`config.mk`:
```
export PLATFORM = ihp-sg13g2
export DESIGN_NAME = day_night_fader
export DESIGN_NICKNAME = d
export VERILOG_FILES = /design/src/rtl/day_night_fader.sv
export SDC_FILE = /design/constraint.sdc
export NUM_CORES = 1
export LEC_CHECK = 0
export BUFFER_PORTS_ARGS = -buffer_cell sg13g2_buf_2
export CELL_PAD_IN_SITES_DETAIL_PLACEMENT = 1
export CELL_PAD_IN_SITES_GLOBAL_PLACEMENT = 2
export CORE_ASPECT_RATIO = 0.7
export CORE_MARGIN = 17
export CORE_UTILIZATION = 28
export DETAILED_ROUTE_END_ITERATION = 7
export GPL_TIMING_DRIVEN = 0
export HOLD_SLACK_MARGIN = 0.03
export MAX_ROUTING_LAYER = Metal4
export PLACE_DENSITY = 0.59
export SYNTH_ARGS = -nofsm -noshare
export SYNTH_HDL_FRONTEND = slang
export SYNTH_SLANG_ARGS = --single-unit
```
`constraint.sdc`:
```
create_clock -name clk -period 3.6 [get_ports clk]
set_input_delay 0.72 -clock clk [delete_from_list [all_inputs] [get_ports clk]]
set_output_delay 0.72 -clock clk [all_outputs]
set_load 0.01 [all_outputs]
```
`src/rtl/day_night_fader.sv`:
```
// Day/night palette fader on the VGA pixel path: score-triggered fade to a
// darkened palette, a score-length night hold, then a fade back to day.
module day_night_fader #(
    parameter int unsigned CW       = 4,
    parameter int unsigned SCORE_W  = 14,
    parameter int unsigned PERIOD   = 700,
    parameter int unsigned DARK_LEN = 150,
    parameter int unsigned TICK_W   = 23,
    parameter int unsigned MODE     = 0
) (
    input  logic               clk,
    input  logic               rst_n,
    input  logic               valid,
    input  logic [SCORE_W-1:0] game_score,
    input  logic [CW-1:0]      in_r,
    input  logic [CW-1:0]      in_g,
    input  logic [CW-1:0]      in_b,
    output logic [CW-1:0]      out_r,
    output logic [CW-1:0]      out_g,
    output logic [CW-1:0]      out_b,
    output logic               is_dark,
    output logic               fading
);

    typedef enum logic [1:0] {
        LIGHT,
        FADE_DARK,
        DARK,
        FADE_LIGHT
    } state_t;

    localparam logic [CW-1:0]      LVL_MAX    = '1;
    localparam logic [SCORE_W-1:0] PERIOD_S   = SCORE_W'(PERIOD);
    localparam logic [SCORE_W:0]   DARK_LEN_S = (SCORE_W + 1)'(DARK_LEN);

    state_t               state_q, state_d;
    logic [CW-1:0]        level_q, level_d;
    logic [TICK_W-1:0]    tick_cnt_q, tick_cnt_d;
    logic [SCORE_W-1:0]   start_score_q, start_score_d;
    logic [SCORE_W-1:0]   last_score_q, last_score_d;
    logic [CW-1:0]        out_r_q, out_r_d;
    logic [CW-1:0]        out_g_q, out_g_d;
    logic [CW-1:0]        out_b_q, out_b_d;
    logic                 is_dark_q, is_dark_d;
    logic                 fading_q, fading_d;

    logic                 tick;
    logic                 trig;
    logic                 rst_game;
    logic                 dark_done;
    logic [SCORE_W:0]     score_diff;

    function automatic logic [CW-1:0] fade_px(input logic [CW-1:0] c,
                                              input logic [CW-1:0] lvl);
        logic [CW-1:0] r;
        if (MODE == 0) begin
            r = (c >= lvl) ? c - lvl : lvl - c;
        end else begin
            r = (c > lvl) ? c - lvl : '0;
        end
        return r;
    endfunction

    // Extra top bit keeps the difference from wrapping; a set MSB means the
    // score is below start_score, which never counts as the end of night.
    always_comb begin
        tick       = (tick_cnt_q == '1);
        trig       = (game_score != last_score_q) &&
                     ((game_score % PERIOD_S) == '0) &&
                     (game_score != '0);
        rst_game   = (game_score < last_score_q);
        score_diff = {1'b0, game_score} - {1'b0, start_score_q};
        dark_done  = !score_diff[SCORE_W] && (score_diff >= DARK_LEN_S);
    end

    always_comb begin
        tick_cnt_d    = tick_cnt_q + 1'b1;
        last_score_d  = game_score;
        state_d       = state_q;
        level_d       = level_q;
        start_score_d = start_score_q;

        if (rst_game) begin
            state_d = (level_q == '0) ? LIGHT : FADE_LIGHT;
        end else if (trig) begin
            start_score_d = game_score;
            state_d       = (level_q == LVL_MAX) ? DARK : FADE_DARK;
        end else begin
            case (state_q)
                LIGHT: begin
                    level_d = '0;
                end
                FADE_DARK: begin
                    if (dark_done) begin
                        state_d = (level_q == '0) ? LIGHT : FADE_LIGHT;
                    end else if (tick) begin
                        if (level_q != LVL_MAX) level_d = level_q + 1'b1;
                        if (level_d == LVL_MAX) state_d = DARK;
                    end
                end
                DARK: begin
                    if (dark_done) state_d = FADE_LIGHT;
                end
                FADE_LIGHT: begin
                    if (tick && level_q != '0) level_d = level_q - 1'b1;
                    if (level_d == '0) state_d = LIGHT;
                end
                default: state_d = LIGHT;
            endcase
        end

        is_dark_d = (state_d == FADE_DARK) || (state_d == DARK);
        fading_d  = (state_d == FADE_DARK) || (state_d == FADE_LIGHT);

        // Pixel transform uses the level as it stood before this edge.
        out_r_d = valid ? fade_px(in_r, level_q) : '0;
        out_g_d = valid ? fade_px(in_g, level_q) : '0;
        out_b_d = valid ? fade_px(in_b, level_q) : '0;
    end

    always_ff @(posedge clk) begin
        if (!rst_n) begin
            state_q       <= LIGHT;
            level_q       <= '0;
            tick_cnt_q    <= '0;
            start_score_q <= '0;
            last_score_q  <= '0;
            out_r_q       <= '0;
            out_g_q       <= '0;
            out_b_q       <= '0;
            is_dark_q     <= 1'b0;
            fading_q      <= 1'b0;
        end else begin
            state_q       <= state_d;
            level_q       <= level_d;
            tick_cnt_q    <= tick_cnt_d;
            start_score_q <= start_score_d;
            last_score_q  <= last_score_d;
            out_r_q       <= out_r_d;
            out_g_q       <= out_g_d;
            out_b_q       <= out_b_d;
            is_dark_q     <= is_dark_d;
            fading_q      <= fading_d;
        end
    end

    assign out_r   = out_r_q;
    assign out_g   = out_g_q;
    assign out_b   = out_b_q;
    assign is_dark = is_dark_q;
    assign fading  = fading_q;

endmodule

```
`ihp-sg13g2_excerpts/config.mk`:
```
# Excerpt of ihp-sg13g2/config.mk
# The design's config.mk overrides what is set with ?=.
export DONT_USE_CELLS += \
sg13g2_lgcp_1 \
sg13g2_sighold \
sg13g2_slgcp_1 \
sg13g2_dfrbp_2
export IO_PLACER_V ?= Metal2
export IO_PLACER_H ?= Metal3
export CORE_MARGIN ?= 17.5
export PLACE_DENSITY ?= 0.65
export MIN_ROUTING_LAYER    ?= Metal2
export MAX_ROUTING_LAYER    ?= Metal5
```
`ihp-sg13g2_excerpts/tech.lef`:
```
# Excerpt of ihp-sg13g2/lef/sg13g2_tech.lef
LAYER Metal1
  TYPE ROUTING ;
  DIRECTION HORIZONTAL ;
  PITCH 0.42 ;
  WIDTH 0.16 ;
END Metal1
LAYER Metal2
  TYPE ROUTING ;
  DIRECTION VERTICAL ;
  PITCH 0.48 ;
  WIDTH 0.20 ;
END Metal2
LAYER Metal3
  TYPE ROUTING ;
  DIRECTION HORIZONTAL ;
  PITCH 0.42 ;
  WIDTH 0.20 ;
END Metal3
LAYER Metal4
  TYPE ROUTING ;
  DIRECTION VERTICAL ;
  PITCH 0.48 ;
  WIDTH 0.20 ;
END Metal4
LAYER Metal5
  TYPE ROUTING ;
  DIRECTION HORIZONTAL ;
  PITCH 0.42 ;
  WIDTH 0.20 ;
END Metal5
# Excerpt of ihp-sg13g2/lef/sg13g2_stdcell.lef
SITE CoreSite
  CLASS CORE ;
  SIZE 0.48 BY 3.78 ;
END CoreSite
```
`ihp-sg13g2_excerpts/setRC.tcl`:
```
# Excerpt of ihp-sg13g2/setRC.tcl
# kohm/um and pF/um, for estimates until the routed wires are extracted.
set_layer_rc -layer Metal2 -resistance 2.53519E-03 -capacitance 1.69121E-04
set_layer_rc -layer Metal3 -resistance 1.54329E-03 -capacitance 1.82832E-04
set_layer_rc -layer Metal4 -resistance 6.31424E-04 -capacitance 1.66454E-04
set_layer_rc -layer Metal5 -resistance 6.84051E-04 -capacitance 8.57431E-05
set_wire_rc -signal -resistance 2.07259E-03 -capacitance 1.73072E-04
set_wire_rc -clock -resistance 2.48603E-03 -capacitance 1.44812E-04
```
`ihp-sg13g2_excerpts/cells.lib`:
```
/* Excerpt of the cell library that the flow read, with its values unchanged. Cells: for some kinds
   of gate, the type with the most instances after synthesis of the first run. Some cells of the
   worst setup path after synthesis of the first run are included. Delay tables are given for some
   arcs of that path, cut to the rows and columns near its slews and loads. Of an arc's conditions,
   only those that set its delay on the path are kept. Further tables are examples, with their first
   few index points only. Everything else is left out. */
/* ihp-sg13g2/lib/sg13g2_stdcell_typ_1p20V_25C.lib */
library (sg13g2_stdcell_typ_1p20V_25C) {
  delay_model : table_lookup;
  capacitive_load_unit (1,pf);
  leakage_power_unit : "1pW";
  time_unit : "1ns";
  voltage_unit : "1V";
  input_threshold_pct_fall : 50;
  input_threshold_pct_rise : 50;
  nom_temperature : 25;
  nom_voltage : 1.2;
  output_threshold_pct_fall : 50;
  output_threshold_pct_rise : 50;
  slew_lower_threshold_pct_fall : 20;
  slew_lower_threshold_pct_rise : 20;
  slew_upper_threshold_pct_fall : 80;
  slew_upper_threshold_pct_rise : 80;
  operating_conditions (sg13g2_stdcell_typ_1p20V_25C) {
    process : 1;
    temperature : 25;
    voltage : 1.2;
  }
  power_lut_template (POWER_7x7ds1) {
    variable_1 : input_transition_time;
    variable_2 : total_output_net_capacitance;
  }
  lu_table_template (TIMING_DELAY_7x7ds1) {
    variable_1 : input_net_transition;
    variable_2 : total_output_net_capacitance;
  }
  power_lut_template (passive_POWER_7x1ds1) {
    variable_1 : input_transition_time;
  }
  cell (sg13g2_buf_1) {
    area : 7.2576;
    cell_leakage_power : 110.317;
    pin (X) {
      direction : "output";
      function : "A";
    }
    pin (A) {
      direction : "input";
      capacitance : 0.00226339;
    }
  }
  cell (sg13g2_buf_8) {
    area : 23.5872;
    pin (X) {
      direction : "output";
      function : "A";
      timing () {
        related_pin : "A";
        timing_sense : positive_unate;
        timing_type : combinational;
        cell_rise (TIMING_DELAY_7x7ds1) {
          index_1 ("0.0186, 0.0966");
          index_2 ("0.001, 0.1872");
          values ( \
            "0.0558704, 0.128711", \
            "0.0936785, 0.167695" \
          );
        }
      }
    }
    pin (A) {
      direction : "input";
      capacitance : 0.00856578;
    }
  }
  cell (sg13g2_dfrbpq_1) {
    area : 48.9888;
    cell_leakage_power : 510.516;
    pin (Q) {
      direction : "output";
      function : "IQ";
    }
    pin (CLK) {
      direction : "input";
      capacitance : 0.00276968;
      internal_power () {
        rise_power (passive_POWER_7x1ds1) {
          index_1 ("0.0186, 0.0966");
          values ( \
            "0.0110468, 0.0106605" \
          );
        }
      }
    }
    pin (D) {
      direction : "input";
      capacitance : 0.00141962;
    }
    pin (RESET_B) {
      direction : "input";
      capacitance : 0.00508666;
    }
    ff (IQ,IQN) {
      clear : "RESET_B'";
      clocked_on : "CLK";
      next_state : "D";
    }
  }
  cell (sg13g2_mux2_1) {
    area : 18.144;
    pin (X) {
      direction : "output";
      function : "(!S*A0)+(S*A1)";
      timing () {
        related_pin : "S";
        timing_sense : negative_unate;
        timing_type : combinational;
        when : "(A0 * !A1)";
        cell_rise (TIMING_DELAY_7x7ds1) {
          index_1 ("0.0186, 0.0966");
          index_2 ("0.001, 0.0234");
          values ( \
            "0.115562, 0.184804", \
            "0.148863, 0.218209" \
          );
        }
      }
    }
    pin (A0) {
      direction : "input";
      capacitance : 0.00278055;
    }
    pin (A1) {
      direction : "input";
      capacitance : 0.00288461;
    }
    pin (S) {
      direction : "input";
      capacitance : 0.00505031;
    }
  }
  cell (sg13g2_nand2_1) {
    area : 7.2576;
    cell_leakage_power : 81.2456;
    pin (Y) {
      direction : "output";
      function : "!(A*B)";
    }
    pin (A) {
      direction : "input";
      capacitance : 0.00288593;
    }
    pin (B) {
      direction : "input";
      capacitance : 0.00297812;
    }
  }
  cell (sg13g2_nor2_1) {
    area : 7.2576;
    cell_leakage_power : 82.9235;
    pin (Y) {
      direction : "output";
      function : "!(A+B)";
      internal_power () {
        related_pin : "B";
        rise_power (POWER_7x7ds1) {
          index_1 ("0.0186, 0.0966");
          index_2 ("0.001, 0.0234");
          values ( \
            "0.00214703, 0.00254861", \
            "0.00206685, 0.00230515" \
          );
        }
      }
    }
    pin (A) {
      direction : "input";
      capacitance : 0.00304068;
    }
    pin (B) {
      direction : "input";
      capacitance : 0.00291906;
    }
  }
  cell (sg13g2_o21ai_1) {
    area : 9.072;
    cell_leakage_power : 126.64;
    pin (Y) {
      direction : "output";
      function : "!((A1+A2)*B1)";
      timing () {
        related_pin : "A1";
        timing_sense : negative_unate;
        timing_type : combinational;
        cell_fall (TIMING_DELAY_7x7ds1) {
          index_1 ("0.0186, 0.0966");
          index_2 ("0.001, 0.0234, 0.039");
          values ( \
            "0.0463427, 0.141384, 0.206096", \
            "0.0732122, 0.176555, 0.241735" \
          );
        }
      }
    }
    pin (A1) {
      direction : "input";
      capacitance : 0.00337155;
    }
    pin (A2) {
      direction : "input";
      capacitance : 0.0033406;
    }
    pin (B1) {
      direction : "input";
      capacitance : 0.00320963;
    }
  }
  cell (sg13g2_or3_1) {
    area : 12.7008;
    pin (X) {
      direction : "output";
      function : "(A+B+C)";
      timing () {
        related_pin : "A";
        timing_sense : positive_unate;
        timing_type : combinational;
        cell_fall (TIMING_DELAY_7x7ds1) {
          index_1 ("0.0186, 0.0966, 0.174");
          index_2 ("0.001, 0.0234");
          values ( \
            "0.132965, 0.207909", \
            "0.159973, 0.235072", \
            "0.178827, 0.255109" \
          );
        }
      }
    }
    pin (A) {
      direction : "input";
      capacitance : 0.00259423;
    }
    pin (B) {
      direction : "input";
      capacitance : 0.00252763;
    }
    pin (C) {
      direction : "input";
      capacitance : 0.00240308;
    }
  }
}
```
# After elaboration in Yosys (flattened, before gate mapping)
# Cells that the tools add are included.
[op_classes]
n_addsub = 10
n_mul = 0
div = 1
magnitude_cmp = 5
n_eq_ne = 13
n_shift = 0
mux = 26
bitwise_logic = 2
reduce_logical = 17
[ops]
columns = ["op", "n"]
rows = [
  ["4-bit two-way mux", 15],
  ["4-bit subtractor", 6],
  ["23-bit by 1-bit adder with 23-bit output (second input constant)", 1],
  ["23-bit == test (second input constant)", 1],
  ["2-bit two-way mux", 9],
  ["15-bit by 8-bit greater-or-equal comparator with 1-bit output (second input constant)", 1],
  ["14-bit by 14-bit subtractor with 15-bit output", 1],
  ["14-bit logical NOT", 1],
  ["14-bit < comparator", 1],
  ["14-bit by 10-bit remainder unit with 14-bit output (second input constant)", 1],
  ["14-bit inequality test", 1],
  ["14-bit nonzero test", 1],
  ["4-bit greater-or-equal comparator", 3],
  ["4-bit case mux with 3 select lines", 1],
  ["2-bit == test (second input constant)", 4],
  ["4-bit == test (second input constant)", 2],
  ["4-bit logical NOT", 2],
  ["2-bit case mux with 3 select lines", 1],
  ["5-bit AND reduction", 1],
  ["4-bit by 1-bit adder with 4-bit output (second input constant)", 1],
  ["2-bit by 1-bit == test with 1-bit output (second input constant)", 2],
  ["1-bit logical AND", 4],
  ["2-bit inequality test (second input constant)", 2],
  ["4-bit inequality test (second input constant)", 1],
  ["8 further kinds", 11],
]
[word_totals]
reg_bits = 71
latch_bits = 0
ramBits = 0
romBits = 0
in_bits = 29
output_inout_bits = 14
wordCells = 84
n_memories = 0

# Longest topological paths before layout
# Gate-level depths: netlist of the first run.
[depth]
word_depth = 16
depth_mapped = 23
ltp_nobuf = 14

# Least setup slack after synthesis of the first run
# OpenSTA, ideal clock, no wires.
[synth_timing]
path_type = "input port to flip-flop"
startpoint = "input game_score[9]"
endpoint = "register start_score_q[6]"
setup_time_ns = 0.118
arrival_ns = 3.247
path_slack_ns = 0.235
stages = 23
cell_sequence = "buf_4 nand4_1 buf_1 a221oi_1 buf_1 mux2_1 or2_1 or4_1 nand3_1 buf_4 a221oi_1 buf_4 a221oi_1 buf_2 o21ai_1 or3_1 a221oi_1 mux2_1 buf_8 nand3_1 buf_4 buf_16 mux2_1"
[synth_via]
elab_chain_cells = 5
word_cells_on_any_way = 9
cone_classes = "1 x div; 1 x order compare; 1 x eq/ne; 1 x bitwise; 5 x reduce/logical"
[synth_lines]
columns = ["element", "line", "rtl"]
rows = [
  ["start: declaration", "14", "input logic [SCORE_W-1:0] game_score,"],
  ["14-bit by 10-bit remainder unit with 14-bit output", "69", "((game_score % PERIOD_S) == '0) &&"],
  ["14-bit logical NOT", "69", ""],
  ["1-bit logical AND", "68", "trig = (game_score != last_score_q) &&"],
  ["1-bit logical AND", "69", ""],
  ["2-bit AND reduction (no source line) *", "n/a", ""],
  ["end signal: assignment", "137", "start_score_q <= start_score_d;"],
  ["end: declaration", "39", "logic [SCORE_W-1:0] start_score_q, start_score_d;"],
]
# Mark *: on every way between the ends. The rest lies on a longest branch, timed or not.
# A chain may end at the register's enable or synchronous reset.

# Final worst setup path of the first run
[layout_timing]
startpoint = "input game_score[7]"
endpoint = "register start_score_q[10]"
# The elaborated chain is that of the path after synthesis.

# The excerpt's cells in the synthesized netlist of the first run
[synth_cells_by_type]
columns = ["lib_cell", "n", "total_area_um2"]
rows = [
  ["nor2_1", 125, 907.2],
  ["o21ai_1", 71, 644.1],
  ["dfrbpq_1", 70, 3429.2],
  ["nand2_1", 66, 479.0],
  ["buf_1", 46, 333.8],
  ["mux2_1", 24, 435.5],
  ["buf_8", 8, 188.7],
  ["or3_1", 8, 101.6],
  ["types not in the excerpt (32)", 448, 4816.8],
  ["all cells", 866, 11335.9],
]

# Slew, load and delay along the worst setup path after synthesis of the first run
# OpenSTA, ideal clock, no wires.
[synth_launch]
path_type = "input port to flip-flop"
input_arrival_ns = 0.7200
[synth_path_arcs]
columns = ["lib_cell", "arc", "edges", "in_slew_ns", "load_pF", "arc_delay_ns"]
rows = [
  ["buf_4", "A->X", "rise->rise", 0.0000, 0.0203, 0.0766],
  ["nand4_1", "D->Y", "rise->fall", 0.0367, 0.0022, 0.0988],
  ["buf_1", "A->X", "fall->fall", 0.0649, 0.0138, 0.1043],
  ["a221oi_1", "B1->Y", "fall->rise", 0.0528, 0.0023, 0.1188],
  ["buf_1", "A->X", "rise->rise", 0.0993, 0.0200, 0.1401],
  ["mux2_1", "S->X", "rise->fall", 0.0912, 0.0095, 0.1947],
  ["or2_1", "A->X", "fall->fall", 0.0538, 0.0023, 0.1097],
  ["or4_1", "D->X", "fall->fall", 0.0264, 0.0058, 0.1617],
  ["nand3_1", "A->Y", "fall->rise", 0.0509, 0.0039, 0.0446],
  ["buf_4", "A->X", "rise->rise", 0.0474, 0.0297, 0.1099],
  ["a221oi_1", "B1->Y", "rise->fall", 0.0473, 0.0036, 0.0686],
  ["buf_4", "A->X", "fall->fall", 0.0787, 0.0217, 0.1058],
  ["a221oi_1", "B1->Y", "fall->rise", 0.0333, 0.0027, 0.1154],
  ["buf_2", "A->X", "rise->rise", 0.1070, 0.0153, 0.1191],
  ["o21ai_1", "A1->Y", "rise->fall", 0.0459, 0.0079, 0.0860],
  ["or3_1", "A->X", "fall->fall", 0.0678, 0.0029, 0.1565],
  ["a221oi_1", "B1->Y", "fall->rise", 0.0345, 0.0028, 0.1173],
  ["mux2_1", "A0->X", "rise->rise", 0.1064, 0.0087, 0.1398],
  ["buf_8", "A->X", "rise->rise", 0.0535, 0.0283, 0.0835],
  ["nand3_1", "A->Y", "rise->fall", 0.0291, 0.0036, 0.0630],
  ["buf_4", "A->X", "fall->fall", 0.0660, 0.0368, 0.1102],
  ["buf_16", "A->X", "fall->fall", 0.0436, 0.0450, 0.0829],
  ["mux2_1", "S->X", "fall->rise", 0.0252, 0.0014, 0.1196],
]
[synth_capture]
arrival_ns = 3.2466
t_required_ns = 3.4819
path_slack_ns = 0.2353

==> flow_metrics.py, run 1 <==
metrics = {
    "outcome": {
        "outcome": "finished with violations",
        "violations": "max-fanout violations",
    },
    "worst_setup_path": {
        "cp_top_family": "buffers and inverters",
        "crit_cells": 25,
        "crit_path_end_kind": "register",
        "r2r_cells": 17,
        "crit_type": "input port to register",
        "cp_slowest_cell": "or3_2",
        "critPathBufInv": 11,
        "worstPathRequired_ns": 3.77,
        "start_kind": "input port",
        "path_max_fanout": 8,
        "critPathMaxStageDelay_ns": 0.27,
        "crit_arrival_ns": 3.73,
    },
    "die": {
        "fp.dieH_um": 202.3,
        "tap_cells": 0,
        "initial_core_util": 0.2840,
        "core_area_mm2": 0.03992,
        "die-area_mm2": 0.05554,
        "fp.dieW_um": 274.5,
        "num_io_pins": 43,
        "fp-row-count": 44,
    },
    "routing": {
        "drc": 0,
        "wl_per_cell_um": 28.18,
        "firstDrtPassIters": 5,
        "via_count": 6508,
        "wl_metal3_um": 17420,
        "totalWireLength_um": 31310,
        "vias_per_cell": 5.858,
        "ant_nets": 0,
        "metal4_length_um": 396,
        "drt-initial-drc-count": 276,
        "wl_metal2_um": 13500,
    },
    "power": {
        "peakVddDrop_v": 0.002974,
        "intPower_mw": 1.925,
        "power_density_mw_per_mm2": 171.5,
        "p_comb_frac": 0.171,
        "leakage_nw": 1573,
        "swShare": 0.2196,
        "clkPwrFrac": 0.393,
        "p_seq_frac": 0.436,
        "p_sw_mw": 0.5420,
    },
    "timing": {
        "worst_slack_ns": 0.04805,
        "maxSlewHeadroom": 0.8705,
        "slew_viol_final": 0,
        "tightest_slew_ns": 0.3248,
        "timing.hold.ws_ns": 0.2785,
        "fin_crit_sh": 0.9867,
        "drv_fanout": 1,
        "finalClockSkew_ns": 0.003887,
        "final.min_clock_period_ns": 3.552,
        "rsz0062_at_grt": "true",
        "max_freq_mhz": 281.5,
        "finalHoldViolCount": 0,
        "finalSetupViolCount": 0,
    },
    "worst_hold_path": {
        "hold_path.class": "register to register",
        "min_path_cells": 1,
    },
    "global_route": {
        "grt_util_all_layers": 0.1015,
        "grt_overflow": 0,
        "grt_max_degree": 17,
        "antenna_found_initial": 0,
        "grt_pass1_wl_um": 47480,
        "grt_pass1_vias": 7159,
    },
    "placement": {
        "gp_congestion": 0.6057,
        "dp.cells": 1002,
        "dp_hpwl_um": 24500,
        "place_ws_ns": -1.292,
        "port_buffers": 31,
    },
    "yosys": {
        "synth.yosys.seq_area_share": 0.3025,
        "synth_area_mm2": 0.01134,
        "ys_ff_latch": 70,
        "synth_cell_types": 40,
        "synthCells": 866,
        "yosysWarningCount": 1,
        "syn_area_per_cell_um2": 13.09,
    },
    "clocking": {
        "clk_latency_ns": 0.29,
        "clk_pin_slew_ns": 0.03,
        "htreeDepth": 4,
        "clockBufferDepth": 2,
        "clock-sinks": 70,
        "cts_tree": "built",
        "cts_buffers": 17,
        "clock-root-buffer": "buf_8",
    },
    "cells_and_area": {
        "n_fill_cell": 2975,
        "fin_util": 0.3605,
        "layout-drive-gt1-share": 0.1242,
        "fin_cells": 1111,
        "area_growth_pct": 26.95,
        "antenna_cells": 0,
        "nets": 1132,
    },
    "flow_run": {
        "drv_cap": 0,
    },
}
## layout make-up
class	count	area, um^2	share of cell area
multi-input cells	693	7083	0.4922
flip-flops and latches	70	3429	0.2383
repair buffers	155	1597	0.1109
plain buffers	63	776.6	0.05396
clock buffers	17	749.3	0.05207
tie cells	70	508.0	0.03530
inverters	33	194.1	0.01349
clock inverters	10	54.43	0.003782
## worst paths after layout
check	startpoint	endpoint	slack [ns]
setup / recovery	game_score[7]	start_score_q[10]	0.05
hold / removal	start_score_q[0]	start_score_q[0]	0.28
setup reg to reg	tick_cnt_q[0]	level_q[2]	0.70
hold reg to reg	start_score_q[0]	start_score_q[0]	0.28
## layer usage
| metal | up-vias | share of wire | global-route usage |
|---|---|---|---|
| Metal1 | 3450 | - | - |
| Metal2 | 2991 | 0.43 | 0.1394 |
| Metal5 | - | 0 | - |
| Metal3 | 67 | 0.56 | 0.1511 |
| Metal4 | 0 | 0.013 | 0 |
## worst reg2reg max path, stage by stage, from the launching register on
cell and delay (ns):
dfrbpq_1 0.22, and4_1 0.17, buf_1 0.11, nand4_1 0.21, nor4_1 0.28, and4_1 0.24, and4_1 0.17, buf_1 0.11
nand4_1 0.12, buf_1 0.16, nor2_1 0.14, nand2_1 0.11, mux2_1 0.16, nand3_1 0.10, a221oi_1 0.17, o21ai_1 0.07
a21o_1 0.11, a221oi_1 0.12
## registers in the layout, indices dropped and copies added (netlist names)
register,cells
tick_cnt_q,23
last_score_q,14
start_score_q,14
level_q,4
out_b,4
out_g,4
out_r,4
fading,1
is_dark,1
state_q,1
## kinds of logic (layout without fill, tap and decap cells)
family	Yosys count	in the layout	synth area share
other	1	70	0.0006402
AO/OA/AOI/OAI	177	177	0.1643
XOR/XNOR	52	52	0.06658
buffers and inverters	102	278	0.08387
AND/OR/NAND/NOR	440	440	0.3436
flip-flops	70	70	0.3025
multiplexers	24	24	0.03841
## power groups by stage
stage | sequential (mW) | combinational (mW) | clock [mW]
floorplan | 1.09 | 0.233 | 0
global placement | 1.09 | 0.333 | 0
detailed placement | 1.09 | 0.340 | 0
CTS | 1.08 | 0.380 | 0.996
global route | 1.08 | 0.469 | 1.03
finish | 1.08 | 0.422 | 0.970
## timing repair
action                     CTS  global route
gates resized for setup     45            48
setup buffers               51            42
pin swaps                   22            24
hold buffers                 0             0
setup endpoints to repair   21            21
## layout by cell type (no fill, tap or decap), drive strengths merged, types with 15 or more instances in the layout
master | synthesis | layout
a221oi | 26 | 26
xnor2 | 40 | 40
nand4 | 16 | 16
dfrbpq | 70 | 70
tiehi | 1 | 70
inv | 33 | 43
and2 | 39 | 39
nand2b | 27 | 27
nand2 | 68 | 68
a21oi | 44 | 44
nor2b | 24 | 24
a21o | 24 | 24
nor3 | 37 | 37
mux2 | 24 | 24
nand3 | 36 | 36
nor2 | 127 | 127
buf | 69 | 235
nor4 | 15 | 15
o21ai | 71 | 71
## metrics by stage
step           instance area (um^2)  TNS [ns]  total power [mW]
6_report                      14390         0             2.469
5_1_grt                       14390    -2.356             2.575
3_3_place_gp                  12120    -8.604             1.418
3_5_place_dp                  12380    -22.13             1.425
2_1_floorplan                 11840         0             1.318
4_1_cts                       13730         0             2.452
## cells in the mapped netlist
master / n / area, um^2
a21oi_1: 43 / 390.1
buf_8: 8 / 188.7
or3_2: 1 / 14.52
nor2_2: 2 / 21.77
nand2_2: 2 / 21.77
a21o_2: 1 / 14.52
nor4_2: 1 / 21.77
or3_1: 8 / 101.6
o21ai_1: 71 / 644.1
nor3_1: 36 / 326.6
nand3_1: 36 / 326.6
buf_4: 6 / 87.09
and3_1: 10 / 127.0
and4_1: 8 / 116.1
nor2_1: 125 / 907.2
or2_1: 13 / 117.9
xnor2_1: 40 / 580.6
buf_2: 7 / 63.50
a221oi_1: 26 / 377.4
nor3_2: 1 / 16.33
nor4_1: 14 / 152.4
buf_16: 2 / 90.72
a21oi_2: 1 / 14.52
inv_2: 1 / 7.258
mux2_1: 24 / 435.5
xor2_1: 12 / 174.2
nand4_1: 16 / 174.2
or4_1: 8 / 116.1
inv_1: 31 / 168.7
nand2b_1: 27 / 244.9
nor2b_1: 24 / 217.7
dfrbpq_1: 70 / 3429
a22oi_1: 12 / 130.2
nand2_1: 66 / 479.0
tiehi: 1 / 7.258
and2_1: 39 / 353.8
nand3b_1: 3 / 38.10
inv_4: 1 / 10.89
buf_1: 46 / 333.8
a21o_1: 23 / 292.1
No activity file was read; power rests on OpenSTA's default activity.
==> inputs of run 2 (changes only) <==
--- a/config.mk
+++ b/config.mk
@@ -8,7 +8,6 @@
 export BUFFER_PORTS_ARGS = -buffer_cell sg13g2_buf_2
 export CELL_PAD_IN_SITES_DETAIL_PLACEMENT = 1
 export CELL_PAD_IN_SITES_GLOBAL_PLACEMENT = 2
-export CORE_ASPECT_RATIO = 0.7
 export CORE_MARGIN = 17
 export CORE_UTILIZATION = 28
 export DETAILED_ROUTE_END_ITERATION = 7
==> run 2 against run 1 <==
Effect of this change: the run still ends with max-fanout violations unresolved; clock skew increased by 0.0038 ns; core utilization decreased by 0.40 points; sequential power about the same; final cell count decreased by 2.3%; die area decreased by 0.39%; sequential share of layout area increased by 0.56 points; global-route usage decreased by 0.39 points; routed wire length decreased by 6.1%; maximum frequency increased by 0.71%; final area decreased by 2.3%; worst hold slack got worse by 0.0027 ns; combinational power decreased by 5.9%; critical endpoint is now start_score_q[11]; largest power group unchanged.
==> flow_metrics.py, run 2 (synthesis results as in run 1) <==
metrics = {
    "die": {
        "tap_cells": 0,
        "fp.dieW_um": 235.2,
        "initial_core_util": 0.2874,
        "die-area_mm2": 0.05533,
        "num_io_pins": 43,
        "fp.dieH_um": 235.2,
        "fp-row-count": 52,
        "core_area_mm2": 0.03944,
    },
    "placement": {
        "dp_hpwl_um": 23360,
        "place_ws_ns": -1.370,
        "port_buffers": 31,
        "gp_congestion": 0.5741,
    },
    "clocking": {
        "clockBufferDepth": 2,
        "cts_tree": "built",
        "clock-sinks": 70,
        "clock-root-buffer": "buf_8",
        "htreeDepth": 4,
        "cts_buffers": 17,
        "ctsHoldBuffers": 0,
        "clk_latency_ns": 0.30,
        "clk_pin_slew_ns": 0.03,
    },
    "worst_hold_path": {
        "hold_path.class": "register to register",
        "hp-start": "start_score_q[0]",
    },
    "timing": {
        "fin_crit_sh": 0.9797,
        "finalClockSkew_ns": 0.007732,
        "finalSetupViolCount": 0,
        "max_freq_mhz": 283.5,
        "worst_slack_ns": 0.07302,
        "drv_fanout": 1,
        "tightest_slew_ns": 0.3517,
        "final.min_clock_period_ns": 3.527,
        "finalHoldViolCount": 0,
        "slew_viol_final": 0,
        "timing.hold.ws_ns": 0.2758,
        "rsz0062_at_grt": "true",
        "maxSlewHeadroom": 0.8597,
        "finalSetupTns_ns": 0,
    },
    "worst_setup_path": {
        "r2r-start": "tick_cnt_q[0]",
        "crit_type": "input port to register",
        "path_common_cell": "a221oi_1",
        "cp_top_family": "buffers and inverters",
        "path_max_fanout": 8,
        "worstPathRequired_ns": 3.78,
        "crit_arrival_ns": 3.71,
        "critPathMaxStageDelay_ns": 0.18,
        "start_kind": "input port",
        "critPathBufInv": 15,
        "crit_start": "game_score[13]",
        "cp_slowest_cell": "mux2_2",
        "crit_path_end_kind": "register",
    },
    "global_route": {
        "grt_pass1_wl_um": 45330,
        "grt_util_all_layers": 0.09766,
        "grt_overflow": 0,
        "grt_pass1_vias": 6893,
        "grt_max_degree": 17,
        "antenna_found_initial": 0,
    },
    "outcome": {
        "outcome": "finished with violations",
        "violations": "max-fanout violations",
    },
    "cells_and_area": {
        "fin_util": 0.3565,
        "top_regs": "tick_cnt_q (23), last_score_q (14), start_score_q (14)",
        "final_common_cell": "nor2_1",
        "final_cell_mix": "124 x nor2_1, 108 x buf_1, 71 x o21ai_1, 70 x dfrbpq_1, 70 x tiehi",
        "nets": 1107,
        "regMostFlops": "tick_cnt_q",
        "area_growth_pct": 24.02,
        "n_fill_cell": 2976,
        "layout-drive-gt1-share": 0.1234,
        "largest_register_ffs": 23,
        "antenna_cells": 0,
    },
    "routing": {
        "firstDrtPassIters": 5,
        "vias_per_cell": 5.905,
        "highest-signal-layer": "Metal4",
        "drc": 0,
        "wl_per_cell_um": 27.06,
        "metal4_length_um": 568,
        "via_count": 6413,
        "wl_metal3_um": 14240,
        "totalWireLength_um": 29390,
        "ant_nets": 0,
        "drt-initial-drc-count": 252,
        "wl_metal2_um": 14580,
    },
    "flow_run": {
        "drv_cap": 0,
    },
    "power": {
        "peakVddDrop_v": 0.003293,
        "leakage_nw": 1556,
        "power_density_mw_per_mm2": 173.4,
    },
}
==> run 2: metal layers <==
layer   vias to the layer above  GRT usage
Metal1                     3416          -
Metal4                        0          0
Metal3                       69     0.1259
Metal2                     2928     0.1597
Metal5                        -          -
==> run 2: area by class of cell <==
class                           count  area, um^2  share of cell area
Buffer                             64       754.8             0.05368
Clock inverter                     10       54.43            0.003871
Timing Repair Buffer              129        1319             0.09382
Multi-Input combinational cell    693        7033              0.5002
Inverter                           33       212.3             0.01510
Clock buffer                       17       749.3             0.05330
Sequential cell                    70        3429              0.2439
Tie cell                           70       508.0             0.03613
==> run 2: worst reg2reg max path, stage delays in order (launching register included) <==
cell and delay, ns:
dfrbpq_1 0.22, and4_1 0.17, buf_1 0.11, nand4_1 0.22, nor4_1 0.31, and4_1 0.25, and4_1 0.17, buf_1 0.11
nand4_1 0.12, buf_1 0.17, nor2_1 0.14, nand2_1 0.11, mux2_1 0.17, nand3_1 0.11, a221oi_1 0.20, o21ai_1 0.08
a21o_1 0.12, a221oi_1 0.12
==> run 2: power by group <==
group          internal, mW  switching [mW]
combinational         0.173           0.224
sequential             1.07         0.00604
clock                 0.673           0.290
==> run 2: final timing paths <==
check,to,slack [ns],cells past startpoint
worst max register to register,level_q[2],0.57,17
worst max-delay path,start_score_q[11],0.07,28
worst min-delay path,start_score_q[0],0.28,1
worst min register to register,start_score_q[0],0.28,1
==> run 2: what timing repair did <==
item | 4_1_cts | 5_1_grt
pin swaps | 25 | 27
setup buffers | 29 | 33
resized for setup | 45 | 31
setup endpoints to repair | 21 | 20
==> run 2: through the flow <==
step | cell area (um^2) | total power [mW] | cells
final | 14060 | 2.437 | 1086
after global routing | 14060 | 2.542 | 1086
after CTS | 13560 | 2.434 | 1054
after detailed placement | 12380 | 1.421 | 1002
after global placement | 12120 | 1.414 | 966
after floorplan | 11840 | 1.318 | 935
==> inputs of run 3 (changes only) <==
==> constraint.sdc (replaced) <==
create_clock -name clk -period 3.6 [get_ports clk]
set_input_delay 0.18 -clock clk [delete_from_list [all_inputs] [get_ports clk]]
set_output_delay 0.18 -clock clk [all_outputs]
set_load 0.01 [all_outputs]
==> run 3 against run 2 <==
Effect of this change: the flow still finishes with violations (max-fanout violations); core utilization down 1.8 points; final cell count is 4.1% lower; setup slack better by 0.12 ns; worst hold slack got worse by 0.20 ns; via count shrank 2.9%; maximum frequency increased by 3.6%; flip-flop and latch count unchanged; first-iteration DRC count grew 14%; total power fell by 2.2%; routed wire length shrank 2.7%; sequential power about the same.
==> flow_metrics.py, run 3 (synthesis results as in run 1) <==
metrics = {
    "outcome": {
        "outcome": "finished with violations",
        "violations": "max-fanout violations",
    },
    "routing": {
        "vias_per_cell": 5.973,
        "wl_per_cell_um": 27.45,
        "firstDrtPassIters": 4,
        "drc": 0,
        "totalWireLength_um": 28610,
        "via_count": 6224,
        "ant_nets": 0,
        "drt-initial-drc-count": 288,
    },
    "clocking": {
        "clockBufferDepth": 2,
        "clock-root-buffer": "buf_8",
        "cts_buffers": 17,
        "clk_latency_ns": 0.30,
        "clock-sinks": 70,
        "ctsHoldBuffers": 0,
        "htreeDepth": 4,
        "clk_pin_slew_ns": 0.03,
        "cts_tree": "built",
    },
    "power": {
        "power_density_mw_per_mm2": 178.6,
        "p_seq_frac": 0.451,
        "total_power_mw": 2.384,
        "peakVddDrop_v": 0.003392,
        "intPower_mw": 1.877,
        "p_sw_mw": 0.5053,
        "leakage_nw": 1591,
        "p_comb_frac": 0.144,
        "clkPwrFrac": 0.404,
        "swShare": 0.2120,
    },
    "global_route": {
        "antenna_found_initial": 0,
        "grt_pass1_vias": 6788,
        "grt_pass1_wl_um": 44740,
        "grt_max_degree": 17,
        "grt_util_all_layers": 0.09641,
        "grt_overflow": 0,
    },
    "timing": {
        "finalClockSkew_ns": 0.007953,
        "finalSetupViolCount": 0,
        "max_freq_mhz": 293.7,
        "finalSetupTns_ns": 0,
        "slew_viol_final": 0,
        "worst_slack_ns": 0.1953,
        "fin_crit_sh": 0.9457,
        "final.min_clock_period_ns": 3.405,
        "drv_fanout": 1,
        "maxSlewHeadroom": 0.8723,
        "tightest_slew_ns": 0.3201,
        "finalHoldViolCount": 0,
    },
    "die": {
        "fp.dieW_um": 235.2,
        "num_io_pins": 43,
        "initial_core_util": 0.2874,
        "die-area_mm2": 0.05533,
        "core_area_mm2": 0.03944,
        "tap_cells": 0,
        "fp-row-count": 52,
        "fp.dieH_um": 235.2,
    },
    "worst_setup_path": {
        "crit_type": "input port to register",
        "crit_start": "game_score[13]",
        "start_kind": "input port",
        "crit_path_end": "start_score_q[8]",
        "crit_path_end_kind": "register",
        "path_max_fanout": 8,
        "critPathMaxStageDelay_ns": 0.18,
        "r2r-start": "start_score_q[1]",
        "worstPathRequired_ns": 3.78,
        "r2r_cells": 15,
        "cp_slowest_cell": "a221oi_1",
        "rrSetupSlack_ns": 0.55,
        "crit_arrival_ns": 3.58,
        "r2r-end": "level_q[0]",
    },
    "cells_and_area": {
        "regMostFlops": "tick_cnt_q",
        "top_regs": "tick_cnt_q (23), last_score_q (14), start_score_q (14)",
        "layout-drive-gt1-share": 0.09693,
        "final_common_cell": "nor2_1",
        "antenna_cells": 0,
        "area_growth_pct": 17.73,
        "final_cell_mix": "125 x nor2_1, 80 x buf_1, 71 x o21ai_1, 70 x dfrbpq_1, 70 x tiehi",
        "fin_util": 0.3384,
        "fin_cells": 1042,
        "largest_register_ffs": 23,
        "nets": 1063,
    },
    "worst_hold_path": {
        "hold_path.class": "input port to register",
    },
    "placement": {
        "place_ws_ns": -0.8301,
        "dp_hpwl_um": 23360,
        "gp_congestion": 0.5741,
        "dp.cells": 1002,
        "port_buffers": 31,
    },
    "flow_run": {
        "drv_cap": 0,
    },
}
-- run 3: area by class of cell --
| type | instances | area [um^2] |
|---|---|---|
| fillers | 2991 | 26090 |
| multi-input cells | 693 | 6965 |
| flip-flops and latches | 70 | 3429 |
| plain buffers | 69 | 774.7 |
| clock buffers | 17 | 749.3 |
| repair buffers | 80 | 678.6 |
| tie cells | 70 | 508.0 |
| inverters | 33 | 186.9 |
| clock inverters | 10 | 54.43 |
-- run 3: routing by layer --
layer,track usage,wire [um],vias to the layer above
Metal5,-,0,-
Metal4,0,259,0
Metal2,0.1566,14240,2862
Metal1,-,-,3324
Metal3,0.1250,14110,38
-- run 3: power by group through the flow --
stage	Clock, mW	Combinational (mW)	Sequential, mW
after global routing	1.02	0.388	1.08
final	0.963	0.344	1.08
after global placement	0	0.329	1.09
after detailed placement	0	0.336	1.09
after floorplan	0	0.233	1.09
after CTS	0.993	0.341	1.08
-- run 3: stage by stage --
step	area, um^2	hold WS [ns]
2_1_floorplan	11840	0.2566
3_3_place_gp	12120	0.2673
3_5_place_dp	12380	0.2732
4_1_cts	13240	0.06084
5_1_grt	13350	0.07093
6_report	13350	0.07792
-- run 3: worst max-delay path: cells and delay by family --
family,cells,cell delay (ns)
simple gates,4,0.48
buf+inv,16,1.69
mux,2,0.32
compound gates,7,0.89
-- run 3: timing repair --
item,in CTS,in global routing
gates resized for setup,8,12
gates cloned,0,0
pin swaps,4,4
endpoints found under the setup margin,20,17
setup buffers,5,8
-- run 3: how the worst min path moves through the flow --
| stage | startpoint | end | slack [ns] | cells after the start |
|---|---|---|---|---|
| 2_1_floorplan | start_score_q[0] | start_score_q[0] | 0.26 | 1 |
| 3_3_place_gp | start_score_q[0] | start_score_q[0] | 0.27 | 1 |
| 3_5_place_dp | start_score_q[0] | start_score_q[0] | 0.27 | 1 |
| 4_1_cts | game_score[0] | last_score_q[0] | 0.06 | 2 |
| 5_1_grt | game_score[0] | last_score_q[0] | 0.07 | 2 |
| 6_report | game_score[0] | last_score_q[0] | 0.08 | 2 |
